===== src/rtl/pipeline_ctrl_pkg.sv =====
// Shared types and constants for the pipeline shift/flush controller.
package pipeline_ctrl_pkg;

  typedef enum logic {
    RUN  = 1'b0,
    WAIT = 1'b1
  } pipeline_state_t;

  localparam int CTRL_W = 32;
  // Control word injected into ID_EX when a bubble is inserted.
  localparam logic [CTRL_W-1:0] NOP_CTRL = '0;

endpackage


===== src/rtl/pipeline_ctrl_if.sv =====
// I-cache / D-cache handshake bundle between the controller and the caches.
interface pipeline_ctrl_if #(
  parameter int XLEN = 32
);
  logic            imem_resp;
  logic [XLEN-1:0] imem_rdata;
  logic            imem_read;
  logic            dmem_resp;
  logic [XLEN-1:0] dmem_rdata;
  logic            dmem_read;
  logic            dmem_write;

  modport master (
    input  imem_resp, imem_rdata, dmem_resp, dmem_rdata,
    output imem_read, dmem_read, dmem_write
  );

  modport slave (
    output imem_resp, imem_rdata, dmem_resp, dmem_rdata,
    input  imem_read, dmem_read, dmem_write
  );
endinterface


===== src/rtl/pipeline_ctrl_resp_latch.sv =====
// Holds one early cache response (valid flag + data) until the pipeline advances.
module pipeline_ctrl_resp_latch
  import pipeline_ctrl_pkg::*;
#(
  parameter int W = 32
) (
  input  logic         clk,
  input  logic         reset_n,
  input  logic         capture,
  input  logic         clear,
  input  logic [W-1:0] d_in,
  output logic         valid,
  output logic [W-1:0] data
);

  always_ff @(posedge clk or negedge reset_n) begin
    if (!reset_n) begin
      valid <= 1'b0;
      data  <= '0;
    end else if (clear) begin
      valid <= 1'b0;
    end else if (capture) begin
      valid <= 1'b1;
      data  <= d_in;
    end
  end

endmodule


===== src/rtl/pipeline_ctrl.sv =====
// Pipeline advance/hold/bubble/flush control between the cache handshakes and
// the datapath stage registers, with stall and flush performance counters.
//
// state | meaning
// RUN   | no cache response held
// WAIT  | one response held (i_done or d_done set), waiting for the other port
module pipeline_ctrl
  import pipeline_ctrl_pkg::*;
#(
  parameter int XLEN  = 32,
  parameter int CNT_W = 32
) (
  input  logic              clk,
  input  logic              reset_n,
  pipeline_ctrl_if.master   bus,
  input  logic              mem_rd_req,
  input  logic              mem_wr_req,
  input  logic [4:0]        id_rs1,
  input  logic [4:0]        id_rs2,
  input  logic [4:0]        ex_rd,
  input  logic              ex_is_load,
  input  logic              ex_br_taken,
  output logic [XLEN-1:0]   ir_out,
  output logic [XLEN-1:0]   mem_rdata_out,
  output logic              load_pipe,
  output logic              load_front,
  output logic              bubble,
  output logic              flush,
  output logic [CNT_W-1:0]  stall_cnt,
  output logic [CNT_W-1:0]  flush_cnt
);

  pipeline_state_t state, next_state;

  logic            i_done, d_done;
  logic [XLEN-1:0] held_ir, held_rd;
  logic            need_d, i_ok, d_ok, hz;
  logic            cap_i, cap_d;

  always_comb begin
    need_d    = mem_rd_req | mem_wr_req;
    i_ok      = bus.imem_resp | i_done;
    d_ok      = !need_d | bus.dmem_resp | d_done;
    load_pipe = reset_n & i_ok & d_ok;
    // A lone response during a stall is kept so that port is not re-requested.
    cap_i     = bus.imem_resp & !i_done & !load_pipe;
    cap_d     = bus.dmem_resp & !d_done & !load_pipe;
    hz        = ex_is_load & (ex_rd != 5'd0) & ((ex_rd == id_rs1) | (ex_rd == id_rs2));
  end

  pipeline_ctrl_resp_latch #(.W(XLEN)) u_i_latch (
    .clk     (clk),
    .reset_n (reset_n),
    .capture (cap_i),
    .clear   (load_pipe),
    .d_in    (bus.imem_rdata),
    .valid   (i_done),
    .data    (held_ir)
  );

  pipeline_ctrl_resp_latch #(.W(XLEN)) u_d_latch (
    .clk     (clk),
    .reset_n (reset_n),
    .capture (cap_d),
    .clear   (load_pipe),
    .d_in    (bus.dmem_rdata),
    .valid   (d_done),
    .data    (held_rd)
  );

  always_ff @(posedge clk or negedge reset_n) begin
    if (!reset_n) state <= RUN;
    else          state <= next_state;
  end

  always_comb begin
    next_state = state;
    case (state)
      RUN:     if (cap_i | cap_d) next_state = WAIT;
      WAIT:    if (load_pipe)     next_state = RUN;
      default: next_state = RUN;
    endcase
  end

  always_comb begin
    bus.imem_read  = reset_n & !i_done;
    bus.dmem_read  = reset_n & mem_rd_req & !d_done;
    bus.dmem_write = reset_n & mem_wr_req & !d_done;
    flush          = load_pipe & ex_br_taken;
    bubble         = load_pipe & hz & !ex_br_taken;
    load_front     = load_pipe & !bubble;
    ir_out         = i_done ? held_ir : bus.imem_rdata;
    mem_rdata_out  = d_done ? held_rd : bus.dmem_rdata;
  end

  always_ff @(posedge clk or negedge reset_n) begin
    if (!reset_n) begin
      stall_cnt <= '0;
      flush_cnt <= '0;
    end else begin
      if (!load_pipe) stall_cnt <= stall_cnt + CNT_W'(1);
      if (flush)      flush_cnt <= flush_cnt + CNT_W'(1);
    end
  end

  // A second response on a port whose result is already held is a cache protocol error.
  a_no_dup_iresp: assert property (@(posedge clk) disable iff (!reset_n)
    !(bus.imem_resp && i_done));
  a_no_dup_dresp: assert property (@(posedge clk) disable iff (!reset_n)
    !(bus.dmem_resp && d_done));
  a_wait_has_flag: assert property (@(posedge clk) disable iff (!reset_n)
    (state == WAIT) == (i_done || d_done));

endmodule


===== src/flat_wrapper.sv =====
// flat-port wrapper written by rule: the top's interface ports become plain ports
module pipeline_ctrl_flat import pipeline_ctrl_pkg::*;
#(
  parameter int XLEN  = 32,
  parameter int CNT_W = 32
)
  (clk, reset_n, mem_rd_req, mem_wr_req, id_rs1, id_rs2, ex_rd, ex_is_load, ex_br_taken, ir_out, mem_rdata_out, load_pipe, load_front, bubble, flush, stall_cnt, flush_cnt, bus_imem_resp, bus_imem_rdata, bus_dmem_resp, bus_dmem_rdata, bus_imem_read, bus_dmem_read, bus_dmem_write);
  pipeline_ctrl_if #(.XLEN(XLEN)) bus_i ();
  input  logic clk;
  input  logic reset_n;
  input  logic mem_rd_req;
  input  logic mem_wr_req;
  input  logic [4:0] id_rs1;
  input  logic [4:0] id_rs2;
  input  logic [4:0] ex_rd;
  input  logic ex_is_load;
  input  logic ex_br_taken;
  output logic [XLEN-1:0] ir_out;
  output logic [XLEN-1:0] mem_rdata_out;
  output logic load_pipe;
  output logic load_front;
  output logic bubble;
  output logic flush;
  output logic [CNT_W-1:0] stall_cnt;
  output logic [CNT_W-1:0] flush_cnt;
  input wire logic [$bits(bus_i.imem_resp)-1:0] bus_imem_resp;
  input wire logic [$bits(bus_i.imem_rdata)-1:0] bus_imem_rdata;
  input wire logic [$bits(bus_i.dmem_resp)-1:0] bus_dmem_resp;
  input wire logic [$bits(bus_i.dmem_rdata)-1:0] bus_dmem_rdata;
  output wire logic [$bits(bus_i.imem_read)-1:0] bus_imem_read;
  output wire logic [$bits(bus_i.dmem_read)-1:0] bus_dmem_read;
  output wire logic [$bits(bus_i.dmem_write)-1:0] bus_dmem_write;
  assign bus_i.imem_resp = bus_imem_resp;
  assign bus_i.imem_rdata = bus_imem_rdata;
  assign bus_i.dmem_resp = bus_dmem_resp;
  assign bus_i.dmem_rdata = bus_dmem_rdata;
  assign bus_imem_read = bus_i.imem_read;
  assign bus_dmem_read = bus_i.dmem_read;
  assign bus_dmem_write = bus_i.dmem_write;
  pipeline_ctrl #(.XLEN(XLEN), .CNT_W(CNT_W)) u_core (.clk(clk), .reset_n(reset_n), .bus(bus_i), .mem_rd_req(mem_rd_req), .mem_wr_req(mem_wr_req), .id_rs1(id_rs1), .id_rs2(id_rs2), .ex_rd(ex_rd), .ex_is_load(ex_is_load), .ex_br_taken(ex_br_taken), .ir_out(ir_out), .mem_rdata_out(mem_rdata_out), .load_pipe(load_pipe), .load_front(load_front), .bubble(bubble), .flush(flush), .stall_cnt(stall_cnt), .flush_cnt(flush_cnt));
endmodule

===== config.mk =====
export PLATFORM = ihp-sg13g2
export DESIGN_NAME = pipeline_ctrl_flat
export DESIGN_NICKNAME = d
export VERILOG_FILES = /design/src/rtl/pipeline_ctrl_pkg.sv /design/src/rtl/pipeline_ctrl_if.sv /design/src/rtl/pipeline_ctrl_resp_latch.sv /design/src/rtl/pipeline_ctrl.sv /design/src/flat_wrapper.sv
export SDC_FILE = /design/constraint.sdc
export NUM_CORES = 1
export LEC_CHECK = 0
export ABC_AREA = 1
export BUFFER_PORTS_ARGS = -buffer_cell sg13g2_buf_2
export CAP_MARGIN = 0
export CORE_ASPECT_RATIO = 0.7
export CORE_MARGIN = 18
export CORE_UTILIZATION = 48
export CTS_CLUSTER_DIAMETER = 30
export DETAILED_ROUTE_END_ITERATION = 7
export MAX_ROUTING_LAYER = Metal4
export PLACE_DENSITY_LB_ADDON = 0.12
export REMOVE_ABC_BUFFERS = 1
export SYNTH_ARGS = -nofsm -noshare
export SYNTH_HDL_FRONTEND = slang
export SYNTH_HIERARCHICAL = 1
export SYNTH_SLANG_ARGS = --single-unit

===== constraint.sdc =====
create_clock -name clk -period 2.1 [get_ports clk]
set_input_delay 0.21 -clock clk [delete_from_list [all_inputs] [get_ports clk]]
set_output_delay 0.21 -clock clk [all_outputs]
set_load 0.02 [all_outputs]

===== ihp-sg13g2_excerpts/config.mk =====
# Excerpt of ihp-sg13g2/config.mk
# The design's config.mk overrides what is set with ?=.
export DONT_USE_CELLS += \
sg13g2_lgcp_1 \
sg13g2_sighold \
sg13g2_slgcp_1 \
sg13g2_dfrbp_2
export IO_PLACER_V ?= Metal2
export IO_PLACER_H ?= Metal3
export MIN_ROUTING_LAYER    ?= Metal2
export MAX_ROUTING_LAYER    ?= Metal5

===== ihp-sg13g2_excerpts/tech.lef =====
# Excerpt of ihp-sg13g2/lef/sg13g2_tech.lef
LAYER Metal1
  TYPE ROUTING ;
  DIRECTION HORIZONTAL ;
  PITCH 0.42 ;
  WIDTH 0.16 ;
END Metal1
LAYER Metal2
  TYPE ROUTING ;
  DIRECTION VERTICAL ;
  PITCH 0.48 ;
  WIDTH 0.20 ;
END Metal2
LAYER Metal3
  TYPE ROUTING ;
  DIRECTION HORIZONTAL ;
  PITCH 0.42 ;
  WIDTH 0.20 ;
END Metal3
LAYER Metal4
  TYPE ROUTING ;
  DIRECTION VERTICAL ;
  PITCH 0.48 ;
  WIDTH 0.20 ;
END Metal4
LAYER Metal5
  TYPE ROUTING ;
  DIRECTION HORIZONTAL ;
  PITCH 0.42 ;
  WIDTH 0.20 ;
END Metal5
# Excerpt of ihp-sg13g2/lef/sg13g2_stdcell.lef
SITE CoreSite
  CLASS CORE ;
  SIZE 0.48 BY 3.78 ;
END CoreSite

===== ihp-sg13g2_excerpts/setRC.tcl =====
# Excerpt of ihp-sg13g2/setRC.tcl
# kohm/um and pF/um, for estimates until the routed wires are extracted.
set_layer_rc -layer Metal2 -resistance 2.53519E-03 -capacitance 1.69121E-04
set_layer_rc -layer Metal3 -resistance 1.54329E-03 -capacitance 1.82832E-04
set_layer_rc -layer Metal4 -resistance 6.31424E-04 -capacitance 1.66454E-04
set_layer_rc -layer Metal5 -resistance 6.84051E-04 -capacitance 8.57431E-05
set_wire_rc -signal -resistance 2.07259E-03 -capacitance 1.73072E-04
set_wire_rc -clock -resistance 2.48603E-03 -capacitance 1.44812E-04

===== ihp-sg13g2_excerpts/cells.lib =====
/* Excerpt of the cell library that the flow read, with its values unchanged. It holds, for a
   selection of cell families, the type with the most instances after synthesis (run 1). It also
   covers part of the worst setup path after synthesis (run 1). Some of that path's arcs have their
   delay table, in full. Other cells, attributes and tables are omitted. */
/* ihp-sg13g2/lib/sg13g2_stdcell_typ_1p20V_25C.lib */
library (sg13g2_stdcell_typ_1p20V_25C) {
  delay_model : table_lookup;
  capacitive_load_unit (1,pf);
  leakage_power_unit : "1pW";
  time_unit : "1ns";
  voltage_unit : "1V";
  input_threshold_pct_fall : 50;
  input_threshold_pct_rise : 50;
  nom_temperature : 25;
  nom_voltage : 1.2;
  output_threshold_pct_fall : 50;
  output_threshold_pct_rise : 50;
  slew_lower_threshold_pct_fall : 20;
  slew_lower_threshold_pct_rise : 20;
  slew_upper_threshold_pct_fall : 80;
  slew_upper_threshold_pct_rise : 80;
  operating_conditions (sg13g2_stdcell_typ_1p20V_25C) {
    process : 1;
    temperature : 25;
    voltage : 1.2;
  }
  lu_table_template (TIMING_DELAY_7x7ds1) {
    variable_1 : input_net_transition;
    variable_2 : total_output_net_capacitance;
  }
  cell (sg13g2_dfrbpq_1) {
    area : 48.9888;
    cell_leakage_power : 510.516;
    pin (Q) {
      direction : "output";
      function : "IQ";
      max_capacitance : 0.3;
      timing () {
        related_pin : "CLK";
        timing_sense : non_unate;
        timing_type : rising_edge;
        cell_rise (TIMING_DELAY_7x7ds1) {
          index_1 ("0.0186, 0.0966, 0.174, 0.3294, 0.6408, 1.263, 2.5074");
          index_2 ("0.001, 0.0234, 0.039, 0.0648, 0.108, 0.18, 0.3");
          values ( \
            "0.156312, 0.221556, 0.264872, 0.336742, 0.456284, 0.655461, 0.98727", \
            "0.193883, 0.259702, 0.303134, 0.374646, 0.494267, 0.693571, 1.02603", \
            "0.219552, 0.28525, 0.328671, 0.400172, 0.519756, 0.718981, 1.05283", \
            "0.258003, 0.323679, 0.367198, 0.438686, 0.558207, 0.75734, 1.0894", \
            "0.313349, 0.378983, 0.422406, 0.494019, 0.613563, 0.812697, 1.14462", \
            "0.389671, 0.455303, 0.498808, 0.570266, 0.689911, 0.889149, 1.22102", \
            "0.492522, 0.55849, 0.601935, 0.673454, 0.793027, 0.992345, 1.32417" \
          );
        }
      }
    }
    pin (CLK) {
      direction : "input";
      capacitance : 0.00276968;
    }
    pin (D) {
      direction : "input";
      capacitance : 0.00141962;
    }
    pin (RESET_B) {
      direction : "input";
      capacitance : 0.00508666;
    }
    ff (IQ,IQN) {
      clear : "RESET_B'";
      clocked_on : "CLK";
      next_state : "D";
    }
  }
  cell (sg13g2_inv_1) {
    area : 5.4432;
    cell_leakage_power : 63.0032;
    pin (Y) {
      direction : "output";
      function : "!(A)";
      max_capacitance : 0.3;
    }
    pin (A) {
      direction : "input";
      capacitance : 0.00286745;
    }
  }
  cell (sg13g2_mux2_1) {
    area : 18.144;
    cell_leakage_power : 246.339;
    pin (X) {
      direction : "output";
      function : "(!S*A0)+(S*A1)";
      max_capacitance : 0.3;
    }
    pin (A0) {
      direction : "input";
      capacitance : 0.00278055;
    }
    pin (A1) {
      direction : "input";
      capacitance : 0.00288461;
    }
    pin (S) {
      direction : "input";
      capacitance : 0.00505031;
    }
  }
  cell (sg13g2_nand2_2) {
    area : 10.8864;
    cell_leakage_power : 160.595;
    pin (Y) {
      direction : "output";
      function : "!(A*B)";
      max_capacitance : 0.6;
    }
    pin (A) {
      direction : "input";
      capacitance : 0.00559162;
    }
    pin (B) {
      direction : "input";
      capacitance : 0.00571313;
    }
  }
  cell (sg13g2_nand4_1) {
    area : 10.8864;
    pin (Y) {
      direction : "output";
      function : "!(A*B*C*D)";
      max_capacitance : 0.3;
      timing () {
        related_pin : "A";
        timing_sense : negative_unate;
        timing_type : combinational;
        cell_fall (TIMING_DELAY_7x7ds1) {
          index_1 ("0.0186, 0.0966, 0.174, 0.3294, 0.6408, 1.263, 2.5074");
          index_2 ("0.001, 0.0234, 0.039, 0.0648, 0.108, 0.18, 0.3");
          values ( \
            "0.0571422, 0.23621, 0.358715, 0.560983, 0.899797, 1.46363, 2.40448", \
            "0.0832838, 0.269501, 0.392465, 0.595222, 0.934148, 1.49842, 2.43911", \
            "0.101703, 0.302745, 0.426483, 0.629321, 0.968394, 1.53301, 2.47339", \
            "0.128065, 0.362824, 0.492718, 0.69756, 1.03638, 1.60097, 2.54196", \
            "0.166688, 0.458366, 0.607765, 0.829731, 1.17673, 1.74079, 2.68016", \
            "0.222943, 0.598115, 0.783269, 1.04512, 1.43144, 2.02012, 2.9652", \
            "0.306275, 0.798252, 1.03454, 1.36326, 1.83016, 2.50546, 3.51282" \
          );
        }
      }
    }
    pin (A) {
      direction : "input";
      capacitance : 0.00287103;
    }
    pin (B) {
      direction : "input";
      capacitance : 0.00301034;
    }
    pin (C) {
      direction : "input";
      capacitance : 0.00302907;
    }
    pin (D) {
      direction : "input";
      capacitance : 0.00299934;
    }
  }
  cell (sg13g2_nor3_2) {
    area : 16.3296;
    pin (Y) {
      direction : "output";
      function : "!(A+B+C)";
      max_capacitance : 0.6;
      timing () {
        related_pin : "B";
        timing_sense : negative_unate;
        timing_type : combinational;
        cell_rise (TIMING_DELAY_7x7ds1) {
          index_1 ("0.0186, 0.0966, 0.174, 0.3294, 0.6408, 1.263, 2.5074");
          index_2 ("0.001, 0.0468, 0.078, 0.1296, 0.216, 0.36, 0.6");
          values ( \
            "0.0646975, 0.269395, 0.406645, 0.633352, 1.01275, 1.64505, 2.69874", \
            "0.0892436, 0.298488, 0.43628, 0.663492, 1.04352, 1.67575, 2.72967", \
            "0.103805, 0.324675, 0.46273, 0.689967, 1.07028, 1.70316, 2.75697", \
            "0.121817, 0.374676, 0.516109, 0.744561, 1.12484, 1.75806, 2.81241", \
            "0.144463, 0.459076, 0.61494, 0.853322, 1.23753, 1.87139, 2.92623", \
            "0.178861, 0.584793, 0.771326, 1.04058, 1.44919, 2.09473, 3.1501", \
            "0.233236, 0.762208, 1.00207, 1.33103, 1.8054, 2.50736, 3.5984" \
          );
        }
      }
    }
    pin (A) {
      direction : "input";
      capacitance : 0.00575969;
    }
    pin (B) {
      direction : "input";
      capacitance : 0.0057518;
    }
    pin (C) {
      direction : "input";
      capacitance : 0.00557185;
    }
  }
}

# The excerpt's cells in the synthesized netlist (run 1)
# synth_cells_by_type
cell,n,total_area_um2
dfrbpq_1,130,6368.5
nand2_2,121,1317.3
mux2_1,64,1161.2
inv_1,45,244.9
nand4_1,14,152.4
nor3_2,4,65.3
other types (22),281,2913.9
total,659,12223.6

# Worst setup path after synthesis (run 1), arc by arc
# No wires, ideal clock.
# synth_path_start
kind,reg2reg
launch_clk_at_ns,0.0000
# synth_path_arcs
cell,pins,edge_in_out,input_slew_ns,load_cap_pF,cell_delay_ns
dfrbpq_1,CLK to Q,rise to rise,0.0000,0.0320,0.2364
nand3_1,B to Y,rise to fall,0.1377,0.0087,0.1407
nor2_2,B to Y,fall to rise,0.1114,0.0089,0.0837
nand4_1,A to Y,rise to fall,0.0699,0.0118,0.1634
nor3_2,B to Y,fall to rise,0.1726,0.0110,0.1518
nand4_1,A to Y,rise to fall,0.1193,0.0136,0.1961
nor3_2,C to Y,fall to rise,0.1908,0.0136,0.1500
nand4_1,A to Y,rise to fall,0.1420,0.0136,0.2039
nor3_2,C to Y,fall to rise,0.1939,0.0140,0.1529
nand4_1,A to Y,rise to fall,0.1450,0.0136,0.2049
nor3_2,C to Y,fall to rise,0.1943,0.0229,0.1985
nand3_1,A to Y,rise to fall,0.1953,0.0079,0.1415
xnor2_1,B to Y,fall to fall,0.1155,0.0014,0.1108
# synth_path_end
arrival_ns,2.1346
t_required_ns,1.9752
path_slack_ns,-0.1594

==> impl_metrics.env, run 1 <==
export IMPL_clk_latency_ns=0.36
export IMPL_drc=0
export IMPL_taps=0
export IMPL_rows=35
export IMPL_violations="fanout limit, setup timing"
export IMPL_numCtsBuffers=49
export IMPL_dieArea_mm2=0.0384
export IMPL_worstSetupStartpointType="register"
export IMPL_power_leakage_uw=0.691
export IMPL_first_iter_violations=228
export IMPL_drv_fanout=1
export IMPL_slew_headroom_pct=90.2
export IMPL_diodes=0
export IMPL_track_usage_pct=12.9
export IMPL_netlist_cell_type_count=28
export IMPL_finalClockSkew_ns=0.00434
export IMPL_coreArea_mm2=0.0251
export IMPL_cts_sinks=130
export IMPL_min_period_ns=2.20
export IMPL_clock_power_share_pct=29.5
export IMPL_rsz0062_at_grt="yes"
export IMPL_p_switching_uw=2800
export IMPL_avgSynthCellArea_um2=18.5
export IMPL_max_freq_ghz=0.455
export IMPL_reg2reg_depth=16
export IMPL_status="finished, violations left"
export IMPL_hp_start="bus_imem_rdata[28]"
export IMPL_synth_seq_area_share_pct=52.1
export IMPL_slew_viol_final=0
export IMPL_root_buffer="buf_8"
export IMPL_final_layout_size_suffix_gt1_share_pct=42.3
export IMPL_grt_pass1_vias=6161
export IMPL_grt_antenna_before_repair=0
export IMPL_hold_viol_final=0
export IMPL_powerDensity_mw_per_mm2=667
export IMPL_ys_top_cells_by_area="dfrbpq_1 (52%), nand2_2 (11%), mux2_1 (9.5%), nand3_1 (5.6%), xnor2_1 (4.4%)"
export IMPL_vias=5661
export IMPL_grt_pass1_wl_um=42100
export IMPL_path_clk_slew_ns=0.03
export IMPL_tritoncts="built"
export IMPL_grt_max_degree=17
export IMPL_start_util_pct=48.6
export IMPL_gp_congestion=0.679
export IMPL_p_int_uw=7950
export IMPL_fin_tns_setup_ns=-0.349
export IMPL_hpwl_um=21600
export IMPL_worstPathArrival_ns=2.45
export IMPL_synth_area_leader_cell="dfrbpq_1"
export IMPL_io_buffers=221
export IMPL_power_share_sequential_pct=43.8
export IMPL_synthesis_area_mm2=0.0122
export IMPL_worstMarginPinSlew_ns=0.246
export IMPL_drtPass1Iterations=4
export IMPL_finalSetupViolCount=6
export IMPL_fin_nets=1086
export IMPL_critPathKind="register to register"
export IMPL_clk_path_buf_depth=3
export IMPL_setup_ws_ns=-0.0981
export IMPL_hold_path_depth=3
export IMPL_totalWireLength_um=27100
export IMPL_ioPinCount=222
export IMPL_syn_inst=659
export IMPL_timing_rr_start="u_core/u_d_latch/valid$_DFFE_PN0P_"
export IMPL_synth_top_area_share_pct=52.1
export IMPL_critPathMaxFanout=6
export IMPL_ys_ff_latch=130
export IMPL_yosys_warnings=6
export IMPL_synth_main_ff_cell="dfrbpq_1"
export IMPL_hold_end="u_core/u_i_latch/data[28]$_DFFE_PN0P_"
export IMPL_ant_nets=0
export IMPL_routed_via_density=5.67
export IMPL_dieWidth_um=227
export IMPL_utilization_pct=64.1
export IMPL_total_power_uw=10800
export IMPL_crit_required_ns=2.35
export IMPL_ir_drop_uv=18000
export IMPL_hold_path_class="primary input to register"
export IMPL_cp_end_kind="register"
export IMPL_htreeDepth=5
export IMPL_finalCritPeriodShare_pct=105
export IMPL_ys_top_cells_by_count="dfrbpq_1 (130), nand2_2 (121), nand3_1 (76), mux2_1 (64), inv_1 (45)"
export IMPL_wl_per_cell_um=27.1
export IMPL_swShare_pct=26.1
export IMPL_r2r_setup_slack_ns=-0.1
export IMPL_cap_violations=0
export IMPL_syn2layout_area_growth_pct=31.9
export IMPL_die_y_um=170
export IMPL_grt_overflow=0
export IMPL_r2r_end="u_core/flush_cnt[26]$_DFFE_PN0P_"
export IMPL_synth_most_common_cell="dfrbpq_1"
export IMPL_comb_power_share_pct=26.6
## worst max-delay path by stage
stage / start / endpoint
floorplan: u_core/u_d_latch/valid$_DFFE_PN0P_ / u_core/u_d_latch/data[28]$_DFFE_PN0P_
global placement: mem_wr_req / u_core/flush_cnt[30]$_DFFE_PN0P_
detailed placement: mem_wr_req / u_core/flush_cnt[30]$_DFFE_PN0P_
CTS: u_core/u_d_latch/valid$_DFFE_PN0P_ / u_core/flush_cnt[28]$_DFFE_PN0P_
global route: u_core/u_d_latch/valid$_DFFE_PN0P_ / u_core/flush_cnt[26]$_DFFE_PN0P_
finish: u_core/u_d_latch/valid$_DFFE_PN0P_ / u_core/flush_cnt[26]$_DFFE_PN0P_
## flip-flops by register name (all words and copies together) (netlist names)
name	count
u_core/u_i_latch/valid	1
u_core/u_d_latch/valid	1
u_core/u_d_latch/data	32
u_core/u_i_latch/data	32
u_core/stall_cnt	32
u_core/flush_cnt	32
## final cells by class
| type | instances | area [um^2] |
|---|---|---|
| Clock inverter | 2 | 10.9 |
| Fill cell | 1250 | 9020 |
| Timing Repair Buffer | 318 | 2730 |
| Inverter | 48 | 270 |
| Clock buffer | 49 | 1500 |
| Sequential cell | 130 | 6380 |
| Multi-Input combinational cell | 452 | 5240 |
## critical path, cell delays in order (launching register included)
cell and delay [ns]:
dfrbpq_2 0.19, inv_4 0.03, nand2_2 0.03, nand2_2 0.07, nand2_2 0.03, nand4_1 0.09, buf_2 0.11, nor3_2 0.13
nand4_1 0.18, nor3_2 0.14, nand4_1 0.18, nor3_2 0.14, nand4_1 0.18, nor3_2 0.25, buf_1 0.13, nand3_1 0.10
nor2b_1 0.10
## cell families after synthesis
group,synth area share [%]
flops,52.1
xor+xnor,6.29
compound gates,1.65
mux,9.50
buf+inv,5.39
simple gates,25.1
## stage by stage
stage,worst slack (ns),area (um^2),hold WS (ns),instances
after CTS,-0.0130,16000,0.0126,982
final,-0.0981,16100,0.0277,999
after global placement,0.00933,14400,0.273,928
after floorplan,-1.11,11800,0.266,630
after global routing,-0.248,16100,0.0147,999
after detailed placement,-0.0374,14400,0.272,930
## power by group through the flow
stage | combinational, uW | sequential (uW) | clock (uW)
6_report | 2860 | 4710 | 3180
5_1_grt | 3100 | 4780 | 3340
4_1_cts | 2850 | 4720 | 3210
3_5_place_dp | 2830 | 4740 | 0
3_3_place_gp | 2770 | 4720 | 0
2_1_floorplan | 1680 | 4820 | 0
## placed cells by master (no fill, tap or decap), types with 2 or more instances in the layout
cell type | Yosys | routed
a21oi_1 | 12 | 12
and2_1 | 3 | 3
and3_1 | 2 | 2
buf_1 | 6 | 89
buf_16 | 0 | 16
buf_2 | 13 | 228
buf_8 | 9 | 33
dfrbpq_1 | 130 | 126
dfrbpq_2 | 0 | 4
inv_1 | 45 | 47
inv_2 | 2 | 2
mux2_1 | 64 | 64
nand2_1 | 34 | 29
nand2_2 | 121 | 126
nand2b_1 | 3 | 3
nand3_1 | 76 | 76
nand4_1 | 14 | 14
nor2_1 | 13 | 12
nor2_2 | 3 | 4
nor2b_1 | 21 | 20
nor3_1 | 12 | 10
nor3_2 | 4 | 6
nor4_1 | 6 | 6
o21ai_1 | 9 | 9
xnor2_1 | 37 | 37
xor2_1 | 16 | 16
## layer usage
| layer | GRT usage [%] | wire length [um] |
|---|---|---|
| Metal4 | 0 | 144 |
| Metal5 | - | 0 |
| Metal3 | 14.7 | 11800 |
| Metal2 | 23.6 | 15200 |
## what timing repair did
| action | in CTS | in global routing |
|---|---|---|
| setup buffers | 1 | 17 |
| pin swaps | 1 | 14 |
| hold buffers | 0 | 0 |
| resized for setup | 3 | 16 |
| endpoints found under the setup margin | 10 | 29 |
(Power assumes the default switching activity.)
==> run 2, diff against run 1 <==
--- a/config.mk
+++ b/config.mk
@@ -5,12 +5,12 @@
 export SDC_FILE = /design/constraint.sdc
 export NUM_CORES = 1
 export LEC_CHECK = 0
-export ABC_AREA = 1
+export ABC_AREA = 0
 export BUFFER_PORTS_ARGS = -buffer_cell sg13g2_buf_2
 export CAP_MARGIN = 0
 export CORE_ASPECT_RATIO = 0.7
 export CORE_MARGIN = 18
-export CORE_UTILIZATION = 48
+export CORE_UTILIZATION = 47
 export CTS_CLUSTER_DIAMETER = 30
 export DETAILED_ROUTE_END_ITERATION = 7
 export MAX_ROUTING_LAYER = Metal4
==> run 2 against run 1 <==
Synthesized cell count down 25%; die area down 2.1%; the run ends with fanout limit unresolved; sequential share of layout area up 2.9 points; worst setup slack better by 0.30 ns.
==> impl_metrics.env, run 2 <==
export IMPL_clock_power_share_pct=30.5
export IMPL_utilization_pct=62.1
export IMPL_root_buffer="buf_8"
export IMPL_max_freq_ghz=0.526
export IMPL_track_usage_pct=11.9
export IMPL_cts_sinks=130
export IMPL_fin_nets=877
export IMPL_worstMarginPinSlew_ns=0.417
export IMPL_routed_via_density=5.80
export IMPL_powerDensity_mw_per_mm2=692
export IMPL_power_share_sequential_pct=45.6
export IMPL_hpwl_um=19200
export IMPL_ys_top_cells_by_count="dfrbpq_1 (130), mux2_1 (124), xnor2_1 (54), nand3_1 (24), nand4_1 (22)"
export IMPL_multi_input_area_mm2=0.00466
export IMPL_drtPass1Iterations=4
export IMPL_path_clk_slew_ns=0.02
export IMPL_yosys_warnings=6
export IMPL_synth_most_common_cell="dfrbpq_1"
export IMPL_grt_overflow=0
export IMPL_diodes=0
export IMPL_crit_required_ns=1.89
export IMPL_ys_ff_latch=130
export IMPL_ioPinCount=222
export IMPL_timing_rr_start="u_core/u_i_latch/valid$_DFFE_PN0P_"
export IMPL_rows=34
export IMPL_avgSynthCellArea_um2=23.6
export IMPL_rsz0062_at_grt="no"
export IMPL_hp_start="bus_dmem_rdata[17]"
export IMPL_numCtsBuffers=49
export IMPL_cap_violations=0
export IMPL_coreArea_mm2=0.0241
export IMPL_cp_num_buf_inv=5
export IMPL_finalSetupViolCount=0
export IMPL_r2r_setup_slack_ns=0.45
export IMPL_syn2layout_area_growth_pct=28.6
export IMPL_hold_viol_final=0
export IMPL_layout_commonest_cell="buf_2"
export IMPL_die_y_um=168
export IMPL_wl_per_cell_um=30.6
export IMPL_crit_path_cell_trace="buf_1 > buf_1 > buf_1 > buf_2 > mux2_1 > buf_2"
export IMPL_r2r_end="u_core/stall_cnt[25]$_DFFE_PN0N_"
export IMPL_syn_inst=494
export IMPL_taps=0
export IMPL_ir_drop_uv=8960
export IMPL_critPathMaxFanout=8
export IMPL_grt_max_degree=17
export IMPL_io_buffers=221
export IMPL_p_switching_uw=2400
export IMPL_cp_top_family="buffers and inverters"
export IMPL_ys_top_cells_by_area="dfrbpq_1 (55%), mux2_1 (19%), xnor2_1 (6.7%), xor2_1 (2.5%), buf_16 (2.3%)"
export IMPL_finalCritPeriodShare_pct=90.6
export IMPL_cp_end_kind="output port"
export IMPL_power_leakage_uw=0.696
export IMPL_slew_headroom_pct=83.4
export IMPL_synth_seq_area_share_pct=54.6
export IMPL_vias=4584
export IMPL_p_int_uw=7970
export IMPL_dieWidth_um=224
export IMPL_grt_pass1_wl_um=37200
export IMPL_clk_latency_ns=0.37
export IMPL_crit_top_cell="buf_1"
export IMPL_holdWs_ns=0.0433
export IMPL_hold_path_depth=2
export IMPL_synth_main_ff_cell="dfrbpq_1"
export IMPL_final_seq_area_mm2=0.00637
export IMPL_synth_top_area_share_pct=54.6
export IMPL_tritoncts="built"
export IMPL_first_iter_violations=152
export IMPL_grt_antenna_before_repair=0
export IMPL_comb_power_share_pct=23.9
export IMPL_final_cell_mix="buf_2 (222), dfrbpq_1 (130), mux2_1 (124)"
export IMPL_totalWireLength_um=24200
export IMPL_violations="fanout limit"
export IMPL_synth_area_leader_cell="dfrbpq_1"
export IMPL_fillCellCount=1173
export IMPL_drv_fanout=1
export IMPL_swShare_pct=23.2
export IMPL_worstSetupStartpointType="register"
export IMPL_cpPeakStageDelay_ns=0.23
export IMPL_htreeDepth=5
export IMPL_start_util_pct=48.3
export IMPL_hold_end="u_core/u_d_latch/data[17]$_DFFE_PN0P_"
export IMPL_slowest_stage="buf_1"
export IMPL_netlist_cell_type_count=30
export IMPL_final_layout_size_suffix_gt1_share_pct=35.9
export IMPL_hold_path_class="primary input to register"
export IMPL_slew_viol_final=0
export IMPL_min_period_ns=1.90
export IMPL_grt_pass1_vias=5123
export IMPL_total_power_uw=10400
export IMPL_ant_nets=0
export IMPL_critPathKind="register to output port"
export IMPL_synthesis_area_mm2=0.0117
export IMPL_worstPathArrival_ns=1.69
export IMPL_clk_path_buf_depth=3
export IMPL_gp_congestion=0.724
export IMPL_drc=0
export IMPL_dieArea_mm2=0.0376
export IMPL_finalClockSkew_ns=0.0117
export IMPL_reg2reg_depth=7
export IMPL_status="finished, violations left"
==> run 2: worst register-to-register path, stage delays in order (launching register included) <==
cell	delay [ns]
dfrbpq_1	0.27
inv_1	0.09
a221oi_1	0.20
buf_1	0.16
nor4_2	0.36
buf_1	0.19
nand4_1	0.15
xnor2_1	0.12
==> run 2: final cells by class <==
class | instances | area share (%)
Inverter | 10 | 0.363
Multi-Input combinational cell | 327 | 31.1
Sequential cell | 130 | 42.5
Clock buffer | 49 | 10.0
Timing Repair Buffer | 272 | 16.0
Clock inverter | 2 | 0.0726
==> run 2: routing by layer <==
layer	wire length [um]	GRT usage [%]	share of wire [%]	vias up
Metal5	0	-	0	-
Metal4	262	0.0118	1.1	0
Metal3	11100	14.2	46	53
Metal2	12900	20.7	53	2102
Metal1	-	-	-	2429
==> run 2: worst max path at each step <==
stage	startpoint	end	slack, ns	cells after the start
after floorplan	u_core/u_d_latch/valid$_DFFE_PN0P_	u_core/u_d_latch/data[28]$_DFFE_PN0P_	-0.50	4
after global placement	mem_rd_req	u_core/stall_cnt[25]$_DFFE_PN0N_	0.48	8
after detailed placement	mem_rd_req	u_core/stall_cnt[25]$_DFFE_PN0N_	0.43	8
after CTS	u_core/u_d_latch/valid$_DFFE_PN0P_	mem_rdata_out[21]	0.07	6
after global routing	u_core/u_i_latch/valid$_DFFE_PN0P_	load_pipe	0.05	5
final	u_core/u_d_latch/valid$_DFFE_PN0P_	mem_rdata_out[29]	0.20	6
==> run 2: cells by family (layout without fill, tap and decap cells) <==
logic type | Yosys count | after routing | share of synthesized area, %
buffers and inverters | 37 | 333 | 5.40
AO/OA/AOI/OAI | 4 | 4 | 0.451
AND/OR/NAND/NOR | 121 | 121 | 10.3
multiplexers | 128 | 128 | 20.0
XOR/XNOR | 74 | 74 | 9.22
flip-flops | 130 | 130 | 54.6
==> run 2: repair_timing <==
action,CTS,global route
resized for setup,0,1
hold buffers,0,2
endpoints found under the setup margin,0,8
setup buffers,0,0
hold endpoints to repair,0,2
==> run 2: power by group through the flow <==
stage	Sequential, uW	Combinational (uW)	Clock [uW]
floorplan	4800	1520	0
global placement	4740	2470	0
detailed placement	4750	2500	0
CTS	4740	2510	3200
global route	4810	2660	3320
finish	4730	2480	3160
==> run 2: metrics by stage <==
stage | cells | area, um^2 | setup TNS, ns | setup WS (ns)
5_1_grt | 790 | 15000 | 0 | 0.0475
6_report | 790 | 15000 | 0 | 0.198
2_1_floorplan | 467 | 11100 | -32.54 | -0.501
4_1_cts | 788 | 15000 | 0 | 0.0728
3_5_place_dp | 737 | 13400 | 0 | 0.429
3_3_place_gp | 737 | 13400 | 0 | 0.476
==> run 3, diff against run 2 <==
--- a/config.mk
+++ b/config.mk
@@ -8,9 +8,11 @@
 export ABC_AREA = 0
 export BUFFER_PORTS_ARGS = -buffer_cell sg13g2_buf_2
 export CAP_MARGIN = 0
+export CELL_PAD_IN_SITES_DETAIL_PLACEMENT = 0
+export CELL_PAD_IN_SITES_GLOBAL_PLACEMENT = 1
 export CORE_ASPECT_RATIO = 0.7
 export CORE_MARGIN = 18
-export CORE_UTILIZATION = 47
+export CORE_UTILIZATION = 39
 export CTS_CLUSTER_DIAMETER = 30
 export DETAILED_ROUTE_END_ITERATION = 7
 export MAX_ROUTING_LAYER = Metal4
==> run 3 against run 2 <==
The flow still finishes with violations (fanout limit); flip-flop and latch count unchanged; final area shrank 0.11%; non-clock buffer count is 2 lower; combinational power about the same; first-iteration DRC count shrank 5.9%; clock-buffer cell count stayed put; critical path depth down 1; sequential share of layout area about the same; clock skew fell by 0.0067 ns; clock power about the same; largest power group unchanged.
==> impl_metrics.env, run 3 (synthesis gave the netlist of run 2 again) <==
export IMPL_grt_pass1_vias=5221
export IMPL_critPathMaxFanout=8
export IMPL_slew_headroom_pct=89.4
export IMPL_critPathKind="register to output port"
export IMPL_drv_fanout=1
export IMPL_grt_overflow=0
export IMPL_slew_viol_final=0
export IMPL_worstPathArrival_ns=1.63
export IMPL_cts_resized=0
export IMPL_fin_nets=875
export IMPL_finalCritPeriodShare_pct=87.5
export IMPL_wl_metal3_um=11600
export IMPL_hpwl_um=20300
export IMPL_grt_pass1_wl_um=38200
export IMPL_first_iter_violations=143
export IMPL_final_cell_mix="buf_2 (222), dfrbpq_1 (130), mux2_1 (124)"
export IMPL_clk_path_buf_depth=3
export IMPL_gp_congestion=0.682
export IMPL_postCtsSetupBuffers=0
export IMPL_rows=38
export IMPL_rsz0062_at_grt="no"
export IMPL_dpl_cell_area_mm2=0.0135
export IMPL_path_clk_slew_ns=0.02
export IMPL_numCtsBuffers=49
export IMPL_final_layout_size_suffix_gt1_share_pct=36.2
export IMPL_root_buffer="buf_8"
export IMPL_dieArea_mm2=0.0438
export IMPL_violations="fanout limit"
export IMPL_io_buffers=221
export IMPL_max_freq_ghz=0.544
export IMPL_fin_area_mm2=0.0150
export IMPL_clk_latency_ns=0.36
export IMPL_wl_per_cell_um=32.0
export IMPL_min_period_ns=1.84
export IMPL_finalClockSkew_ns=0.00507
export IMPL_cap_violations=0
export IMPL_track_usage_pct=10.5
export IMPL_ir_drop_uv=13400
export IMPL_ant_nets=0
export IMPL_htreeDepth=5
export IMPL_coreArea_mm2=0.0296
export IMPL_ioPinCount=222
export IMPL_cp_end_kind="output port"
export IMPL_drc=0
export IMPL_layout_commonest_cell="buf_2"
export IMPL_diodes=0
export IMPL_syn2layout_area_growth_pct=28.5
export IMPL_wl_metal4_um=91
export IMPL_holdWs_ns=0.0437
export IMPL_worstMarginPinSlew_ns=0.266
export IMPL_crit_required_ns=1.89
export IMPL_postCtsHoldBufs=0
export IMPL_die_y_um=181
export IMPL_powerDensity_mw_per_mm2=693
export IMPL_worstSetupStartpointType="register"
export IMPL_status="finished, violations left"
export IMPL_start_util_pct=39.4
export IMPL_grt_max_degree=17
export IMPL_totalWireLength_um=25200
export IMPL_hold_path_class="primary input to register"
export IMPL_cts_sinks=130
export IMPL_power_leakage_uw=1.03
export IMPL_routed_via_density=5.86
export IMPL_vias=4616
export IMPL_hold_viol_final=0
export IMPL_tritoncts="built"
export IMPL_grt_antenna_before_repair=0
export IMPL_dieWidth_um=243
export IMPL_taps=0
export IMPL_finalSetupViolCount=0
export IMPL_drtPass1Iterations=4
export IMPL_metal2_length_um=13600
==> run 3: area by class of cell <==
class                      count  area (um^2)
clock inverter                 2         10.9
sequential                   130         6370
inverter                      10         54.4
clock buffer                  49         1500
timing repair buffer         270         2380
multi-input combinational    327         4660
fill                        1656        14600
==> run 3: final timing paths <==
kind	startpoint	to	slack, ns	depth (start not counted)
setup / recovery	u_core/u_d_latch/valid$_DFFE_PN0P_	mem_rdata_out[2]	0.26	5
hold / removal	bus_imem_rdata[27]	u_core/u_i_latch/data[27]$_DFFE_PN0P_	0.04	2
setup reg to reg	u_core/u_d_latch/valid$_DFFE_PN0P_	u_core/u_d_latch/data[5]$_DFFE_PN0P_	0.51	7
hold reg to reg	u_core/flush_cnt[31]$_DFFE_PN0P_	u_core/flush_cnt[31]$_DFFE_PN0P_	0.28	1
max in group asynchronous	reset_n	u_core/stall_cnt[16]$_DFFE_PN0N_	0.86	6
min in group asynchronous	reset_n	u_core/u_d_latch/data[23]$_DFFE_PN0P_	0.28	2
==> run 3: worst max-delay path, cell delays in order, from the launching register on <==
cell	delay [ns]
dfrbpq_1	0.28
buf_1	0.23
buf_1	0.18
buf_1	0.24
mux2_1	0.23
buf_2	0.11
==> run 3: metal layers <==
layer / up-vias / part of all wire (%) / global-route usage, %
Metal5: - / 0 / -
Metal4: 0 / 0.36 / 0
Metal3: 21 / 46 / 12.8
Metal2: 2164 / 54 / 18.1
Metal1: 2431 / - / -
==> run 3: power breakdown <==
part	internal (uW)	switching [uW]
clock	2260	901
combinational	1340	1180
sequential	4380	326
total	7980	2400
==> run 3: per-stage QoR <==
| step | util (%) | setup TNS, ns | setup WS, ns | instances | total power [uW] |
|---|---|---|---|---|---|
| after global placement | 45.5 | 0 | 0.521 | 737 | 7260 |
| after detailed placement | 45.5 | 0 | 0.460 | 737 | 7290 |
| after global routing | 50.6 | 0 | 0.114 | 788 | 10800 |
| after floorplan | - | -32.54 | -0.501 | 467 | 6320 |
| final | 50.6 | 0 | 0.263 | 788 | 10400 |
| after CTS | 50.6 | 0 | 0.211 | 788 | 10500 |
